File: src/rtl/rkey_loader.sv
// AES round-key loader: streams NR+1 round keys from the expander onto
// the broadcast rkey/addr bus and gates data-block launch until all are resident.
// Ports: clk, rst (async high), key_start, kx_rkey/kx_valid/kx_ready (key stream),
//        rkey/addr (broadcast), busy, keys_ready, dp_req/dp_gnt (launch gate).
module rkey_loader #(
  parameter int          NR        = 10,
  parameter logic [3:0]  IDLE_ADDR = 4'hF
) (
  input  logic         clk,
  input  logic         rst,
  input  logic         key_start,
  input  logic [127:0] kx_rkey,
  input  logic         kx_valid,
  output logic         kx_ready,
  output logic [127:0] rkey,
  output logic [3:0]   addr,
  output logic         busy,
  output logic         keys_ready,
  input  logic         dp_req,
  output logic         dp_gnt
);

  typedef enum logic [1:0] {
    S_IDLE,
    S_LOAD,
    S_FLUSH,
    S_READY
  } state_e;

  localparam logic [3:0] LAST = 4'(NR);

  state_e       state_q, state_d;
  logic [3:0]   cnt_q, cnt_d;
  logic [127:0] rkey_q, rkey_d;
  logic [3:0]   addr_q, addr_d;
  logic         rdy_q, rdy_d;
  logic         accept;

  // key_start masks ready so an abort never consumes the beat on the bus
  assign kx_ready   = (state_q == S_LOAD) && !key_start;
  assign accept     = kx_valid && kx_ready;
  assign busy       = (state_q == S_LOAD) || (state_q == S_FLUSH);
  assign keys_ready = rdy_q;
  assign dp_gnt     = dp_req && rdy_q;
  assign rkey       = rkey_q;
  assign addr       = addr_q;

  always_comb begin
    state_d = state_q;
    cnt_d   = cnt_q;
    rdy_d   = rdy_q;
    rkey_d  = rkey_q;
    addr_d  = IDLE_ADDR;

    // park the address on idle cycles so no stage rewrites its key
    if (accept) begin
      rkey_d = kx_rkey;
      addr_d = cnt_q;
    end

    unique case (state_q)
      S_IDLE: begin
        if (key_start) begin
          state_d = S_LOAD;
          cnt_d   = 4'd0;
        end
      end
      S_LOAD: begin
        if (key_start) begin
          cnt_d = 4'd0;
        end else if (accept) begin
          cnt_d = cnt_q + 4'd1;
          if (cnt_q == LAST) begin
            state_d = S_FLUSH;
          end
        end
      end
      S_FLUSH: begin
        // last key is captured by stage NR on this edge
        if (key_start) begin
          state_d = S_LOAD;
          cnt_d   = 4'd0;
        end else begin
          state_d = S_READY;
          rdy_d   = 1'b1;
        end
      end
      S_READY: begin
        if (key_start) begin
          state_d = S_LOAD;
          cnt_d   = 4'd0;
          rdy_d   = 1'b0;
        end
      end
      default: begin
        state_d = S_IDLE;
        cnt_d   = 4'd0;
        rdy_d   = 1'b0;
      end
    endcase
  end

  always_ff @(posedge clk or posedge rst) begin
    if (rst) begin
      state_q <= S_IDLE;
      cnt_q   <= 4'd0;
      rkey_q  <= '0;
      addr_q  <= IDLE_ADDR;
      rdy_q   <= 1'b0;
    end else begin
      state_q <= state_d;
      cnt_q   <= cnt_d;
      rkey_q  <= rkey_d;
      addr_q  <= addr_d;
      rdy_q   <= rdy_d;
    end
  end

endmodule

File: config.mk
export PLATFORM = ihp-sg13g2
export DESIGN_NAME = rkey_loader
export DESIGN_NICKNAME = d
export VERILOG_FILES = /design/src/rtl/rkey_loader.sv
export SDC_FILE = /design/constraint.sdc
export NUM_CORES = 1
export LEC_CHECK = 0
export BUFFER_PORTS_ARGS = -buffer_cell sg13g2_buf_2
export CAP_MARGIN = 25
export CORE_ASPECT_RATIO = 0.8
export CORE_MARGIN = 20
export CORE_UTILIZATION = 44
export DETAILED_ROUTE_END_ITERATION = 16
export PLACE_DENSITY = 0.79
export SETUP_SLACK_MARGIN = 0.2
export SLEW_MARGIN = 5
export SYNTH_ARGS = -nofsm -noshare
export SYNTH_HDL_FRONTEND = slang
export SYNTH_SLANG_ARGS = --single-unit
export TNS_END_PERCENT = 5
File: constraint.sdc
create_clock -name clk -period 2.7 [get_ports clk]
set_clock_uncertainty 0.15 [all_clocks]
set_input_delay 0.135 -clock clk [delete_from_list [all_inputs] [get_ports clk]]
set_output_delay 0.135 -clock clk [all_outputs]
set_load 0.02 [all_outputs]
File: ihp-sg13g2_excerpts/config.mk
# Excerpt of ihp-sg13g2/config.mk
# A value set with ?= is a default, which the design's own settings replace.
export DONT_USE_CELLS += \
sg13g2_lgcp_1 \
sg13g2_sighold \
sg13g2_slgcp_1 \
sg13g2_dfrbp_2
export CORE_MARGIN ?= 17.5
export PLACE_DENSITY ?= 0.65
export MIN_ROUTING_LAYER    ?= Metal2
export MAX_ROUTING_LAYER    ?= Metal5
File: ihp-sg13g2_excerpts/tech.lef
# Excerpt of ihp-sg13g2/lef/sg13g2_tech.lef
LAYER Metal2
  TYPE ROUTING ;
  DIRECTION VERTICAL ;
  PITCH 0.48 ;
  WIDTH 0.20 ;
END Metal2
LAYER Metal3
  TYPE ROUTING ;
  DIRECTION HORIZONTAL ;
  PITCH 0.42 ;
  WIDTH 0.20 ;
END Metal3
LAYER Metal4
  TYPE ROUTING ;
  DIRECTION VERTICAL ;
  PITCH 0.48 ;
  WIDTH 0.20 ;
END Metal4
LAYER Metal5
  TYPE ROUTING ;
  DIRECTION HORIZONTAL ;
  PITCH 0.42 ;
  WIDTH 0.20 ;
END Metal5
# Excerpt of ihp-sg13g2/lef/sg13g2_stdcell.lef
SITE CoreSite
  CLASS CORE ;
  SIZE 0.48 BY 3.78 ;
END CoreSite
File: ihp-sg13g2_excerpts/setRC.tcl
# Excerpt of ihp-sg13g2/setRC.tcl
# kohm/um and pF/um, for estimates until the routed wires are extracted.
set_layer_rc -layer Metal2 -resistance 2.53519E-03 -capacitance 1.69121E-04
set_layer_rc -layer Metal3 -resistance 1.54329E-03 -capacitance 1.82832E-04
set_layer_rc -layer Metal4 -resistance 6.31424E-04 -capacitance 1.66454E-04
set_layer_rc -layer Metal5 -resistance 6.84051E-04 -capacitance 8.57431E-05
set_wire_rc -signal -resistance 2.07259E-03 -capacitance 1.73072E-04
set_wire_rc -clock -resistance 2.48603E-03 -capacitance 1.44812E-04
File: ihp-sg13g2_excerpts/cells.lib
/* Parts of the Liberty data used for synthesis and timing (excerpt, values as in the source).
   Cells: for some kinds of gate, the type with the most instances after synthesis (run 1). It also
   covers part of the worst setup path after layout (run 1). Some of that path's arcs have their
   delay table, with only the index points near the path's slews and loads. Where several tables fit
   an arc's edges, the slowest sets its delay; tables that set no delay on this path are left out.
   Other cells, attributes and tables are omitted. */
/* ihp-sg13g2/lib/sg13g2_stdcell_typ_1p20V_25C.lib */
library (sg13g2_stdcell_typ_1p20V_25C) {
  delay_model : table_lookup;
  capacitive_load_unit (1,pf);
  leakage_power_unit : "1pW";
  time_unit : "1ns";
  voltage_unit : "1V";
  nom_temperature : 25;
  nom_voltage : 1.2;
  operating_conditions (sg13g2_stdcell_typ_1p20V_25C) {
    process : 1;
    temperature : 25;
    voltage : 1.2;
  }
  lu_table_template (TIMING_DELAY_7x7ds1) {
    variable_1 : input_net_transition;
    variable_2 : total_output_net_capacitance;
  }
  cell (sg13g2_buf_1) {
    area : 7.2576;
    pin (X) {
      direction : "output";
      function : "A";
      max_capacitance : 0.3;
      timing () {
        related_pin : "A";
        timing_sense : positive_unate;
        timing_type : combinational;
        cell_rise (TIMING_DELAY_7x7ds1) {
          index_1 ("0.0966, 0.174, 0.3294");
          index_2 ("0.0234, 0.039, 0.0648, 0.108");
          values ( \
            "0.149228, 0.192875, 0.26469, 0.385024", \
            "0.170779, 0.214343, 0.286279, 0.406452", \
            "0.202704, 0.246186, 0.317797, 0.437829" \
          );
        }
      }
    }
    pin (A) {
      direction : "input";
      capacitance : 0.00226339;
    }
  }
  cell (sg13g2_buf_16) {
    area : 45.36;
    cell_leakage_power : 1385.39;
    pin (X) {
      direction : "output";
      function : "A";
      max_capacitance : 4.8;
    }
    pin (A) {
      direction : "input";
      capacitance : 0.0170499;
    }
  }
  cell (sg13g2_dfrbpq_1) {
    area : 48.9888;
    cell_leakage_power : 510.516;
    pin (Q) {
      direction : "output";
      function : "IQ";
      max_capacitance : 0.3;
      timing () {
        related_pin : "CLK";
        timing_sense : non_unate;
        timing_type : rising_edge;
        cell_fall (TIMING_DELAY_7x7ds1) {
          index_1 ("0.0186, 0.0966");
          index_2 ("0.001, 0.0234, 0.039");
          values ( \
            "0.154285, 0.209118, 0.243731", \
            "0.191894, 0.246853, 0.281603" \
          );
        }
      }
    }
    pin (CLK) {
      direction : "input";
      capacitance : 0.00276968;
    }
    pin (D) {
      direction : "input";
      capacitance : 0.00141962;
    }
    pin (RESET_B) {
      direction : "input";
      capacitance : 0.00508666;
    }
    ff (IQ,IQN) {
      clear : "RESET_B'";
      clocked_on : "CLK";
      next_state : "D";
    }
  }
  cell (sg13g2_inv_1) {
    area : 5.4432;
    cell_leakage_power : 63.0032;
    pin (Y) {
      direction : "output";
      function : "!(A)";
      max_capacitance : 0.3;
    }
    pin (A) {
      direction : "input";
      capacitance : 0.00286745;
    }
  }
  cell (sg13g2_mux2_1) {
    area : 18.144;
    cell_leakage_power : 246.339;
    pin (X) {
      direction : "output";
      function : "(!S*A0)+(S*A1)";
      max_capacitance : 0.3;
      timing () {
        related_pin : "S";
        timing_sense : negative_unate;
        timing_type : combinational;
        when : "(A0 * !A1)";
        cell_fall (TIMING_DELAY_7x7ds1) {
          index_1 ("0.174, 0.3294");
          index_2 ("0.001, 0.0234, 0.039");
          values ( \
            "0.193266, 0.259153, 0.295551", \
            "0.223782, 0.289763, 0.326061" \
          );
        }
      }
    }
    pin (A0) {
      direction : "input";
      capacitance : 0.00278055;
    }
    pin (A1) {
      direction : "input";
      capacitance : 0.00288461;
    }
    pin (S) {
      direction : "input";
      capacitance : 0.00505031;
    }
  }
  cell (sg13g2_nand3b_1) {
    area : 12.7008;
    pin (Y) {
      direction : "output";
      function : "!(!A_N*B*C)";
      max_capacitance : 0.3;
      timing () {
        related_pin : "A_N";
        timing_sense : positive_unate;
        timing_type : combinational;
        cell_fall (TIMING_DELAY_7x7ds1) {
          index_1 ("0.0186, 0.0966");
          index_2 ("0.0234, 0.039");
          values ( \
            "0.214057, 0.307378", \
            "0.245637, 0.339225" \
          );
        }
      }
    }
    pin (A_N) {
      direction : "input";
      capacitance : 0.00222256;
    }
    pin (B) {
      direction : "input";
      capacitance : 0.00297309;
    }
    pin (C) {
      direction : "input";
      capacitance : 0.00298984;
    }
  }
  cell (sg13g2_nor2_2) {
    area : 10.8864;
    pin (Y) {
      direction : "output";
      function : "!(A+B)";
      max_capacitance : 0.3;
      timing () {
        related_pin : "B";
        timing_sense : negative_unate;
        timing_type : combinational;
        cell_rise (TIMING_DELAY_7x7ds1) {
          index_1 ("0.174, 0.3294, 0.6408");
          index_2 ("0.001, 0.0234, 0.039");
          values ( \
            "0.062146, 0.161613, 0.212425", \
            "0.0767924, 0.204997, 0.266687", \
            "0.0960221, 0.26652, 0.346924" \
          );
        }
      }
    }
    pin (A) {
      direction : "input";
      capacitance : 0.00580332;
    }
    pin (B) {
      direction : "input";
      capacitance : 0.00560432;
    }
  }
}
# Cells and area after synthesis (run 1), for the excerpt's cell types
# synth_cell_usage
lib_cell	count	area_um2
dfrbpq_1	139	6809.4
mux2_1	130	2358.7
buf_16	13	589.7
inv_1	11	59.9
nand3b_1	1	12.7
nor2_2	1	10.9
buf_1	1	7.3
other types (15)	29	297.6
all cells	325	10146.1

# Worst setup path after layout (run 1), arc by arc
# Loads are pin plus wire capacitance. Wire resistance can move a delay away from a plain table lookup.
# layout_launch
path_kind	register to register
launch_clk_at_ns	0.3558
# layout_arcs
lib_cell	pins	edges	input_wire_delay_ns	in_slew_ns	load_cap_pF	arc_delay_ns
dfrbpq_1	CLK->Q	rise->fall	0.0000	0.0239	0.0269	0.2192
nand3b_1	A_N->Y	fall->fall	0.0002	0.0880	0.0253	0.2534
nor2_2	B->Y	fall->rise	0.0004	0.2281	0.0370	0.2238
buf_1	A->X	rise->rise	0.0009	0.1948	0.0435	0.2309
buf_1	A->X	rise->rise	0.0001	0.1824	0.0311	0.1937
buf_1	A->X	rise->rise	0.0002	0.1329	0.0568	0.2519
mux2_1	S->X	rise->fall	0.0013	0.2358	0.0063	0.2208
# layout_path_end
arrival_ns	1.9525
required_ns	2.7884
path_slack_ns	0.8359

==> impl_metrics.toml, run 1 <==
[worst_setup_path]
end_kind = "flop"
cp_common_cell = "sg13g2_buf_1"
crit_slowest_cell = "sg13g2_nand3b_1"
category_of_the_worst_setup_path_launch_point = "flop"
path_cells = "nand3b_1, nor2_2, buf_1, buf_1, buf_1, mux2_1"
critical_path.max_fanout = 8
critical_path_class = "reg2reg"
max_stage_delay_ns = 0.25
path_buf_inv = 3
timing.critical_path.required_ns = 2.79
timing.critical_path.max_delay_family = "buffers and inverters"
arrival_ns = 1.95

[clocking]
clk_pin_slew_worst_paths_ns = 0.03
ctsHoldBuffers = 134
cts_htree_levels = 5
clkLatencyLatePin_ns = 0.36
clock_tree_buffer_depth = 3
cts.sink_count = 139
cts-root-buf = "sg13g2_buf_8"
cts_tree = "done"
postCtsSetupRepairBufs = 0
cts_made_buffers = 49
ctsResizeCount = 0

[floorplanning]
floorplan.die.height_um = 176
floorplan.initialDensity_pct = 45.3
die_width_um = 210
well_tap_count = 0
fp.coreArea_sq_um = 22400
ios = 269
core.rowCount = 35
die-area_sq_um = 36900

[logic_synthesis]
synth.area.top_cells = "sg13g2_dfrbpq_1 67%, sg13g2_mux2_1 23%, sg13g2_buf_16 5.8%"
mappedNetlistNets = 458
yosysUniqueCellTypes = 22
synthFlopType = "sg13g2_dfrbpq_1"
post-synth-top-count-cell = "sg13g2_dfrbpq_1"
synth.cells.most_frequent = "139 x sg13g2_dfrbpq_1, 130 x sg13g2_mux2_1, 13 x sg13g2_buf_16"
synth_seq_area_share_pct = 67.1
cell_type_contributing_the_most_total_cell_area_after_synthesis = "sg13g2_dfrbpq_1"
synthesis.instances = 325
avgSynthCellArea_sq_um = 31.2
synth.top_cell.area_share_pct = 67.1
syn_area_sq_um = 10100
flops_latches_synth = 139
yosysWarnings = 1

[place]
port_buffers = 268
dp_slack_ns = 0.869
post-dp-hpwl_mm = 18.8
dpl_cell_area_sq_um = 12300
final_gp_congestion = 0.631

[cells_and_area]
footprint_of_the_multi_input_gates_sq_um = 2640
nNetsFinal = 944
fill_cells = 851
num_antenna_cells = 0
final_layout_size_suffix_gt1_share_pct = 39.4
finish.instance_area_sq_um = 16100
area_delta_synth_final_pct = 58.3
area.sequential_sq_um = 6810

[grt]
grt_max_degree = 17
grt_overflow = 0
number_of_global_route_vias_before_repair = 4947
grt_pass1_wl_mm = 40.9
grt_antenna_before_repair = 0
grtUsageTotal_pct = 10.0

[pwr]
power_switching_share_pct = 19.0
power_frac_clock_pct = 37.9
max-vdd-ir-drop_mv = 7.31
p_switching_mw = 1.25
fin_total_pwr_mw = 6.59
cell_internal_pwr_mw = 5.33
power_per_cell_area_nw_per_um2 = 410
register_share_of_total_power_pct = 48.7
power_leakage_nw = 584
combPwrFrac_pct = 13.4

[route]
final_antenna_net_count = 0
dr_total_vias = 4513
detailedRoute.firstIterationViolations = 242
detail_route.first_pass.iterations = 4
post_drt_wl_per_cell_um = 34.0
drt_drc_violations_left = 0
wirelength_mm = 27.9
detail_route.vias_per_cell = 5.50

[timing]
setup_total_negative_slack_ns = 0
slew_headroom_pct = 90.4
period_share_pct = 69.0
setup_violations = 0
grt_setup_unrepaired = "false"
transition_time_of_the_tightest_slew_check_pin_ns = 0.242
timing_hold_violations_final = 0
drv_fanout = 1
fin_ws_ns = 0.836
timing_max_transition_violations_final = 0
timing.final.crit_period_ns = 1.86
fmax_ghz = 0.536

[job]
cap_violations = 0

[run_status]
failed_checks = "max-fanout violations"
run_status = "finished, violations left"

[min_path]
class_of_the_worst_hold_path = "reg2reg"
## worst register-to-register path: cells and delay by family, from the launching register on
kind                   cells  stage delay [ns]
flip-flops                 1             0.22
buffers and inverters      3             0.67
multiplexers               1             0.22
AND/OR/NAND/NOR            2             0.47
## placed cells by master (no fill, tap or decap), drive strengths merged
cell type / netlist / routed
nor2: 5 / 5
and2: 1 / 1
and3: 1 / 1
nand2: 1 / 1
nand3b: 1 / 1
a21oi: 3 / 3
dlygate4sd3: 0 / 134
nor2b: 2 / 2
nor4: 1 / 1
nand4: 1 / 1
o21ai: 4 / 4
nor3: 6 / 6
xor2: 1 / 1
mux2: 130 / 130
buf: 16 / 366
dfrbpq: 139 / 139
xnor2: 1 / 1
inv: 11 / 22
or3: 1 / 1
## per-stage QoR
stage	std cells	util (%)	hold slack (ns)
floorplan	325	-	0.0964
global placement	626	54.9	0.121
detailed placement	626	54.9	0.117
CTS	820	71.6	0.118
global route	820	71.6	0.139
finish	820	71.6	0.122
## per-layer routing
layer / GRT usage (%) / wire length, um / vias to the layer above
Metal1: - / - / 2249
Metal2: 26.6 / 15800 / 2161
Metal3: 14.6 / 11300 / 103
Metal4: 0.512 / 764 / 0
Metal5: 0 / 0 / -
## sequential cells by signal, summed over array words and instances (netlist names)
register    flops
rkey          128
addr            4
state_q         2
keys_ready      1
cnt_q           4
## power by group through the flow
| stage | Combinational (mW) | Sequential, mW | Clock, mW |
|---|---|---|---|
| 4_1_cts | 0.868 | 3.20 | 2.51 |
| 3_3_place_gp | 0.728 | 3.21 | 0 |
| 6_report | 0.880 | 3.21 | 2.50 |
| 5_1_grt | 0.930 | 3.23 | 2.61 |
| 2_1_floorplan | 0.260 | 3.36 | 0 |
| 3_5_place_dp | 0.740 | 3.22 | 0 |
## worst paths after layout
| kind | startpoint | endpoint | slack [ns] | cells after the start |
|---|---|---|---|---|
| setup / recovery | state_q[1] | rkey[28] | 0.84 | 6 |
| hold / removal | cnt_q[3] | addr[3] | 0.12 | 1 |
| setup reg to reg | state_q[1] | rkey[28] | 0.84 | 6 |
| hold reg to reg | cnt_q[3] | addr[3] | 0.12 | 1 |
| max in group asynchronous | rst | rkey[109] | 1.35 | 6 |
| min in group asynchronous | rst | rkey[126] | 0.28 | 3 |
## final cells by class
type | instances | area share [%]
Inverter | 11 | 0.384
Sequential cell | 139 | 42.4
Clock buffer | 49 | 9.37
Multi-Input combinational cell | 159 | 16.5
Timing Repair Buffer | 451 | 31.0
Clock inverter | 11 | 0.373
## cells by family (layout without fill, tap and decap cells)
group | after synthesis | in the layout | synth area share, %
muxes | 130 | 130 | 23.2
buffers and inverters | 27 | 522 | 6.85
DFF | 139 | 139 | 67.1
and+or+nand+nor | 20 | 20 | 1.88
xor gates and xnor gates | 2 | 2 | 0.286
AOI/OAI and AO/OA | 7 | 7 | 0.626
(Power assumes the default switching activity.)
==> inputs of run 2 (changes only) <==
==> constraint.sdc (replaced) <==
create_clock -name clk -period 1.7 [get_ports clk]
set_clock_uncertainty 0.15 [all_clocks]
set_input_delay 0.085 -clock clk [delete_from_list [all_inputs] [get_ports clk]]
set_output_delay 0.085 -clock clk [all_outputs]
set_load 0.02 [all_outputs]
==> run 2 against run 1 <==
  * Combinational power rose by 60%
  * Sequential power rose by 59%
  * Setup slack got worse by 0.55 ns
  * The flow still finishes with violations (max-fanout violations)
  * Highest routed layer is now Metal5
  * First-iteration DRC count fell by 5.8%
  * Critical path depth did not move
  * Sequential share of layout area fell by 0.14 points
  * Via count rose by 1.5%
  * Non-clock buffer count rose by 3
  * Power rose by 59%
  * Cell count rose by 0.37%
  * Sequential cell count did not move
  * Register-to-register slack got worse by 0.55 ns
==> impl_metrics.toml, run 2 (synthesized netlist as in run 1, its figures left out) <==
[worst_setup_path]
path_cells = "nand3b_1, nor2_2, buf_8, buf_4, buf_1, mux2_1"
max_stage_delay_ns = 0.23
critical_path_class = "reg2reg"
end_kind = "flop"
path_buf_inv = 3
rr_endpoint = "rkey[105]"
crit_slowest_cell = "sg13g2_mux2_1"
timing.critical_path.max_delay_family = "buffers and inverters"
timing.critical_path.required_ns = 1.79
reg2reg_slack_ns = 0.28
category_of_the_worst_setup_path_launch_point = "flop"
reg2reg_from = "state_q[1]"
arrival_ns = 1.51
depth_of_the_worst_register_to_register_path = 6
critical_path.max_fanout = 8

[route]
dr_total_vias = 4581
post_drt_wl_per_cell_um = 35.5
detailedRoute.firstIterationViolations = 228
wirelength_mm = 29.2
final_antenna_net_count = 0
detail_route.vias_per_cell = 5.57
detail_route.first_pass.iterations = 4
drt_drc_violations_left = 0

[timing]
timing_max_transition_violations_final = 0
timing.final.crit_period_ns = 1.42
slew_headroom_pct = 90.5
setup_violations = 0
grt_setup_unrepaired = "false"
fmax_ghz = 0.706
setup_total_negative_slack_ns = 0
timing_hold_violations_final = 0
transition_time_of_the_tightest_slew_check_pin_ns = 0.238
drv_fanout = 1
period_share_pct = 83.4

[clocking]
cts_tree = "done"
cts-root-buf = "sg13g2_buf_8"
clk_pin_slew_worst_paths_ns = 0.03
cts_htree_levels = 5
clkLatencyLatePin_ns = 0.36
cts.sink_count = 139
cts_made_buffers = 49
clock_tree_buffer_depth = 3

[floorplanning]
floorplan.initialDensity_pct = 45.3
floorplan.die.height_um = 176
fp.coreArea_sq_um = 22400
ios = 269
well_tap_count = 0
die-area_sq_um = 36900
die_width_um = 210
core.rowCount = 35

[cells_and_area]
num_antenna_cells = 0
leading_cell_type_in_the_layout_fill_and_taps_excluded = "sg13g2_buf_2"
fill_cells = 837
area.sequential_sq_um = 6810
footprint_of_the_multi_input_gates_sq_um = 2640
final_layout_size_suffix_gt1_share_pct = 40.2
max_reg_flops = 128
finish.instance_area_sq_um = 16100
area_delta_synth_final_pct = 58.8
final_cell_mix = "273 x sg13g2_buf_2, 139 x sg13g2_dfrbpq_1, 131 x sg13g2_dlygate4sd3_1"
nNetsFinal = 947

[pwr]
fin_total_pwr_mw = 10.5
power_frac_clock_pct = 38.0
max-vdd-ir-drop_mv = 6.75
p_switching_mw = 2.03
power_switching_share_pct = 19.3
power_per_cell_area_nw_per_um2 = 652
register_share_of_total_power_pct = 48.6
power_leakage_nw = 586
cell_internal_pwr_mw = 8.47
combPwrFrac_pct = 13.4

[min_path]
hold_start = "kx_rkey[42]"
class_of_the_worst_hold_path = "in2reg"
timing.hold.worst_path_depth = 3
holdPathEnd = "rkey[42]"

[run_status]
run_status = "finished, violations left"
failed_checks = "max-fanout violations"

[grt]
grt_overflow = 0
grt_max_degree = 17
grt_pass1_wl_mm = 42.6
grt_antenna_before_repair = 0
grtUsageTotal_pct = 10.6
number_of_global_route_vias_before_repair = 5077

[place]
dpl_cell_area_sq_um = 12400
port_buffers = 268
final_gp_congestion = 0.631
post-dp-hpwl_mm = 19.0

[job]
cap_violations = 0
-- run 2: cell types whose count changed in the layout (fill, tap and decap cells not counted) --
cell,delta
sg13g2_buf_2,+2
sg13g2_dlygate4sd3_1,-3
sg13g2_buf_1,-2
sg13g2_inv_4,+1
sg13g2_inv_2,-1
sg13g2_buf_8,+1
sg13g2_buf_4,+5
-- run 2: stage by stage --
stage | worst slack (ns) | utilization [%] | std cells | hold WS (ns)
detailed placement | 0.0974 | 55.3 | 630 | 0.115
global route | 0.193 | 71.9 | 823 | 0.107
finish | 0.283 | 71.9 | 823 | 0.124
CTS | 0.264 | 71.8 | 822 | 0.104
floorplan | 0.534 | - | 325 | 0.0557
global placement | 0.265 | 55.2 | 629 | 0.112
-- run 2: worst max path at each step --
stage	start	to	slack, ns	depth (start not counted)
after global routing	state_q[1]	rkey[113]	0.19	7
after global placement	state_q[1]	rkey[78]	0.27	6
final	state_q[1]	rkey[105]	0.28	6
after floorplan	state_q[1]	rkey[0]	0.53	6
after CTS	state_q[1]	rkey[113]	0.26	7
after detailed placement	state_q[1]	rkey[113]	0.1	7
-- run 2: tightest hold or removal path: stages --
cell                  delay, ns
sg13g2_dlygate4sd3_1       0.34
sg13g2_buf_2               0.07
sg13g2_mux2_1              0.08
-- run 2: what timing repair did --
item	in CTS	in global routing
endpoints found under the hold margin	142	0
hold buffers	131	0
gates resized for setup	1	1
setup buffers	1	1
endpoints found under the setup margin	15	17
-- run 2: per-layer routing --
| layer | wire length, um | vias up | track usage [%] |
|---|---|---|---|
| Metal3 | 11600 | 95 | 15.1 |
| Metal5 | 4 | - | 0 |
| Metal2 | 16800 | 2233 | 28.1 |
| Metal4 | 791 | 2 | 0.719 |
| Metal1 | - | 2251 | - |
-- run 2: layout make-up --
cell class                 count  share of cell area (%)
multi-input combinational    159                    16.4
sequential                   139                    42.3
clock buffer                  49                    9.34
timing repair buffer         454                    31.2
clock inverter                11                   0.372
inverter                      11                   0.405
-- run 2: power by group through the flow --
stage                     combinational [mW]  sequential [mW]  clock (mW)
after floorplan                        0.413             5.34           0
after global placement                  1.17             5.10           0
after detailed placement                1.19             5.11           0
after CTS                               1.38             5.09        4.01
after global routing                    1.49             5.13        4.20
final                                   1.41             5.10        4.00
==> inputs of run 3 (changes only) <==
==> constraint.sdc (replaced) <==
create_clock -name clk -period 1.28 [get_ports clk]
set_clock_uncertainty 0.15 [all_clocks]
set_input_delay 0.064 -clock clk [delete_from_list [all_inputs] [get_ports clk]]
set_output_delay 0.064 -clock clk [all_outputs]
set_load 0.02 [all_outputs]
==> run 3 against run 2 <==
  * The flow finishes with violations (negative hold slack, max-fanout violations)
  * Sequential power is 33% higher
  * Global-route usage shrank 0.25 points
  * Cell count rose by 1.2%
  * Sequential cell count is the same
  * Clock-buffer cell count unchanged
  * Worst hold slack got worse by 0.35 ns
  * Clock power up 32%
  * Routed wire length fell by 2.2%
  * First-iteration DRC count shrank 36%
  * Critical path type unchanged
  * Largest cell class unchanged
  * Highest routed layer is now Metal4
==> impl_metrics.toml, run 3 (synthesized netlist as in run 1, its figures left out) <==
[worst_setup_path]
crit_slowest_cell = "sg13g2_dfrbpq_1"
cp_common_cell = "sg13g2_buf_16"
critical_path.startpoint = "state_q[1]"
reg2reg_from = "state_q[1]"
end_kind = "flop"
path_cells = "nand3b_1, nor2_2, buf_8, buf_16, buf_16, mux2_1"
category_of_the_worst_setup_path_launch_point = "flop"
rr_endpoint = "rkey[3]"
critical_path_class = "reg2reg"
arrival_ns = 1.28
reg2reg_slack_ns = 0.08
depth_of_the_worst_register_to_register_path = 6
timing.critical_path.max_delay_family = "buffers and inverters"
critical_path.max_fanout = 8
max_stage_delay_ns = 0.17
path_buf_inv = 3
timing.critical_path.required_ns = 1.36

[timing]
drv_fanout = 1
worst_hold_slack_ns = -0.226
timing.final.crit_period_ns = 1.20
setup_violations = 0
timing_max_transition_violations_final = 0
slew_headroom_pct = 90.6
period_share_pct = 93.7
grt_setup_unrepaired = "true"
transition_time_of_the_tightest_slew_check_pin_ns = 0.236
fmax_ghz = 0.834
timing_hold_violations_final = 10
setup_total_negative_slack_ns = 0

[route]
dr_total_vias = 4513
detail_route.first_pass.iterations = 4
post_drt_wl_per_cell_um = 34.3
final_antenna_net_count = 0
drt_drc_violations_left = 0
detailedRoute.firstIterationViolations = 145
detail_route.vias_per_cell = 5.42
wirelength_mm = 28.6

[grt]
grt_overflow = 0
grt_pass1_wl_mm = 41.7
grt_antenna_before_repair = 0
grt_max_degree = 17
number_of_global_route_vias_before_repair = 5064
grtUsageTotal_pct = 10.3

[place]
port_buffers = 268
post-dp-hpwl_mm = 18.6
final_gp_congestion = 0.627

[cells_and_area]
final_layout_size_suffix_gt1_share_pct = 42.3
leading_cell_type_in_the_layout_fill_and_taps_excluded = "sg13g2_buf_2"
num_antenna_cells = 0
max_reg_flops = 128
area_delta_synth_final_pct = 65.0
final_cell_mix = "274 x sg13g2_buf_2, 139 x sg13g2_dfrbpq_1, 130 x sg13g2_mux2_1, 130 x sg13g2_dlygate4sd3_1, 42 x sg13g2_buf_8"
nNetsFinal = 957
fill_cells = 783

[pwr]
power_per_cell_area_nw_per_um2 = 836
fin_total_pwr_mw = 14.0
power_leakage_nw = 570
max-vdd-ir-drop_mv = 11.9

[floorplanning]
fp.coreArea_sq_um = 22400
die-area_sq_um = 36900
die_width_um = 210
core.rowCount = 35
floorplan.die.height_um = 176
floorplan.initialDensity_pct = 45.3
ios = 269
well_tap_count = 0

[clocking]
ctsHoldBuffers = 130
cts-root-buf = "sg13g2_buf_8"
cts.sink_count = 139
clk_pin_slew_worst_paths_ns = 0.03
clock_tree_buffer_depth = 3
cts_made_buffers = 49
cts_htree_levels = 5
clkLatencyLatePin_ns = 0.36
cts_tree = "done"

[run_status]
run_status = "finished, violations left"
failed_checks = "negative hold slack, max-fanout violations"

[min_path]
hold_start = "key_start"
timing.hold.worst_path_depth = 2
class_of_the_worst_hold_path = "in2reg"
holdPathEnd = "cnt_q[0]"

[job]
cap_violations = 0
==> run 3: metal layers <==
layer | vias to the layer above | GRT usage (%) | routed length, um
Metal1 | 2269 | - | -
Metal5 | - | 0 | 0
Metal2 | 2157 | 27.2 | 16300
Metal3 | 87 | 14.7 | 11400
Metal4 | 0 | 0.962 | 921
==> run 3: power breakdown <==
group          total, mW  internal [mW]  switching (mW)
clock               5.27           3.72            1.54
sequential          6.78           6.54           0.235
combinational       1.95           1.06           0.889
==> run 3: through the flow <==
stage	std cells	setup slack, ns	utilization (%)	hold slack (ns)	area [sq um]
detailed placement	633	0.0616	56.5	0.104	12700
CTS	830	0.0804	74.5	-0.250	16700
global placement	633	0.0858	56.5	0.101	12700
global route	833	0.0115	74.7	-0.239	16700
floorplan	325	0.114	-	0.0347	10200
finish	833	0.0807	74.7	-0.226	16700
==> run 3: worst max-delay path by stage <==
stage | slack, ns | depth (start not counted) | endpoint
5_1_grt | 0.01 | 6 | rkey[3]
6_report | 0.08 | 6 | rkey[3]
3_3_place_gp | 0.09 | 6 | rkey[127]
2_1_floorplan | 0.11 | 6 | rkey[0]
3_5_place_dp | 0.06 | 6 | rkey[120]
4_1_cts | 0.08 | 6 | rkey[5]
==> run 3: layout make-up <==
class | instances | area (sq um) | area share, %
clock inverters | 11 | 59.9 | 0.358
flip-flops and latches | 139 | 6810 | 40.7
repair buffers | 464 | 5640 | 33.7
multi-input cells | 159 | 2660 | 15.9
clock buffers | 49 | 1500 | 8.99
inverters | 11 | 65.3 | 0.390
==> run 3: what timing repair did <==
action / in CTS / in global routing
gates cloned: 0 / 0
setup endpoints to repair: 128 / 133
setup buffers: 7 / 3
gates resized for setup: 19 / 1
pin swaps: 1 / 1
endpoints found under the hold margin: 150 / 10
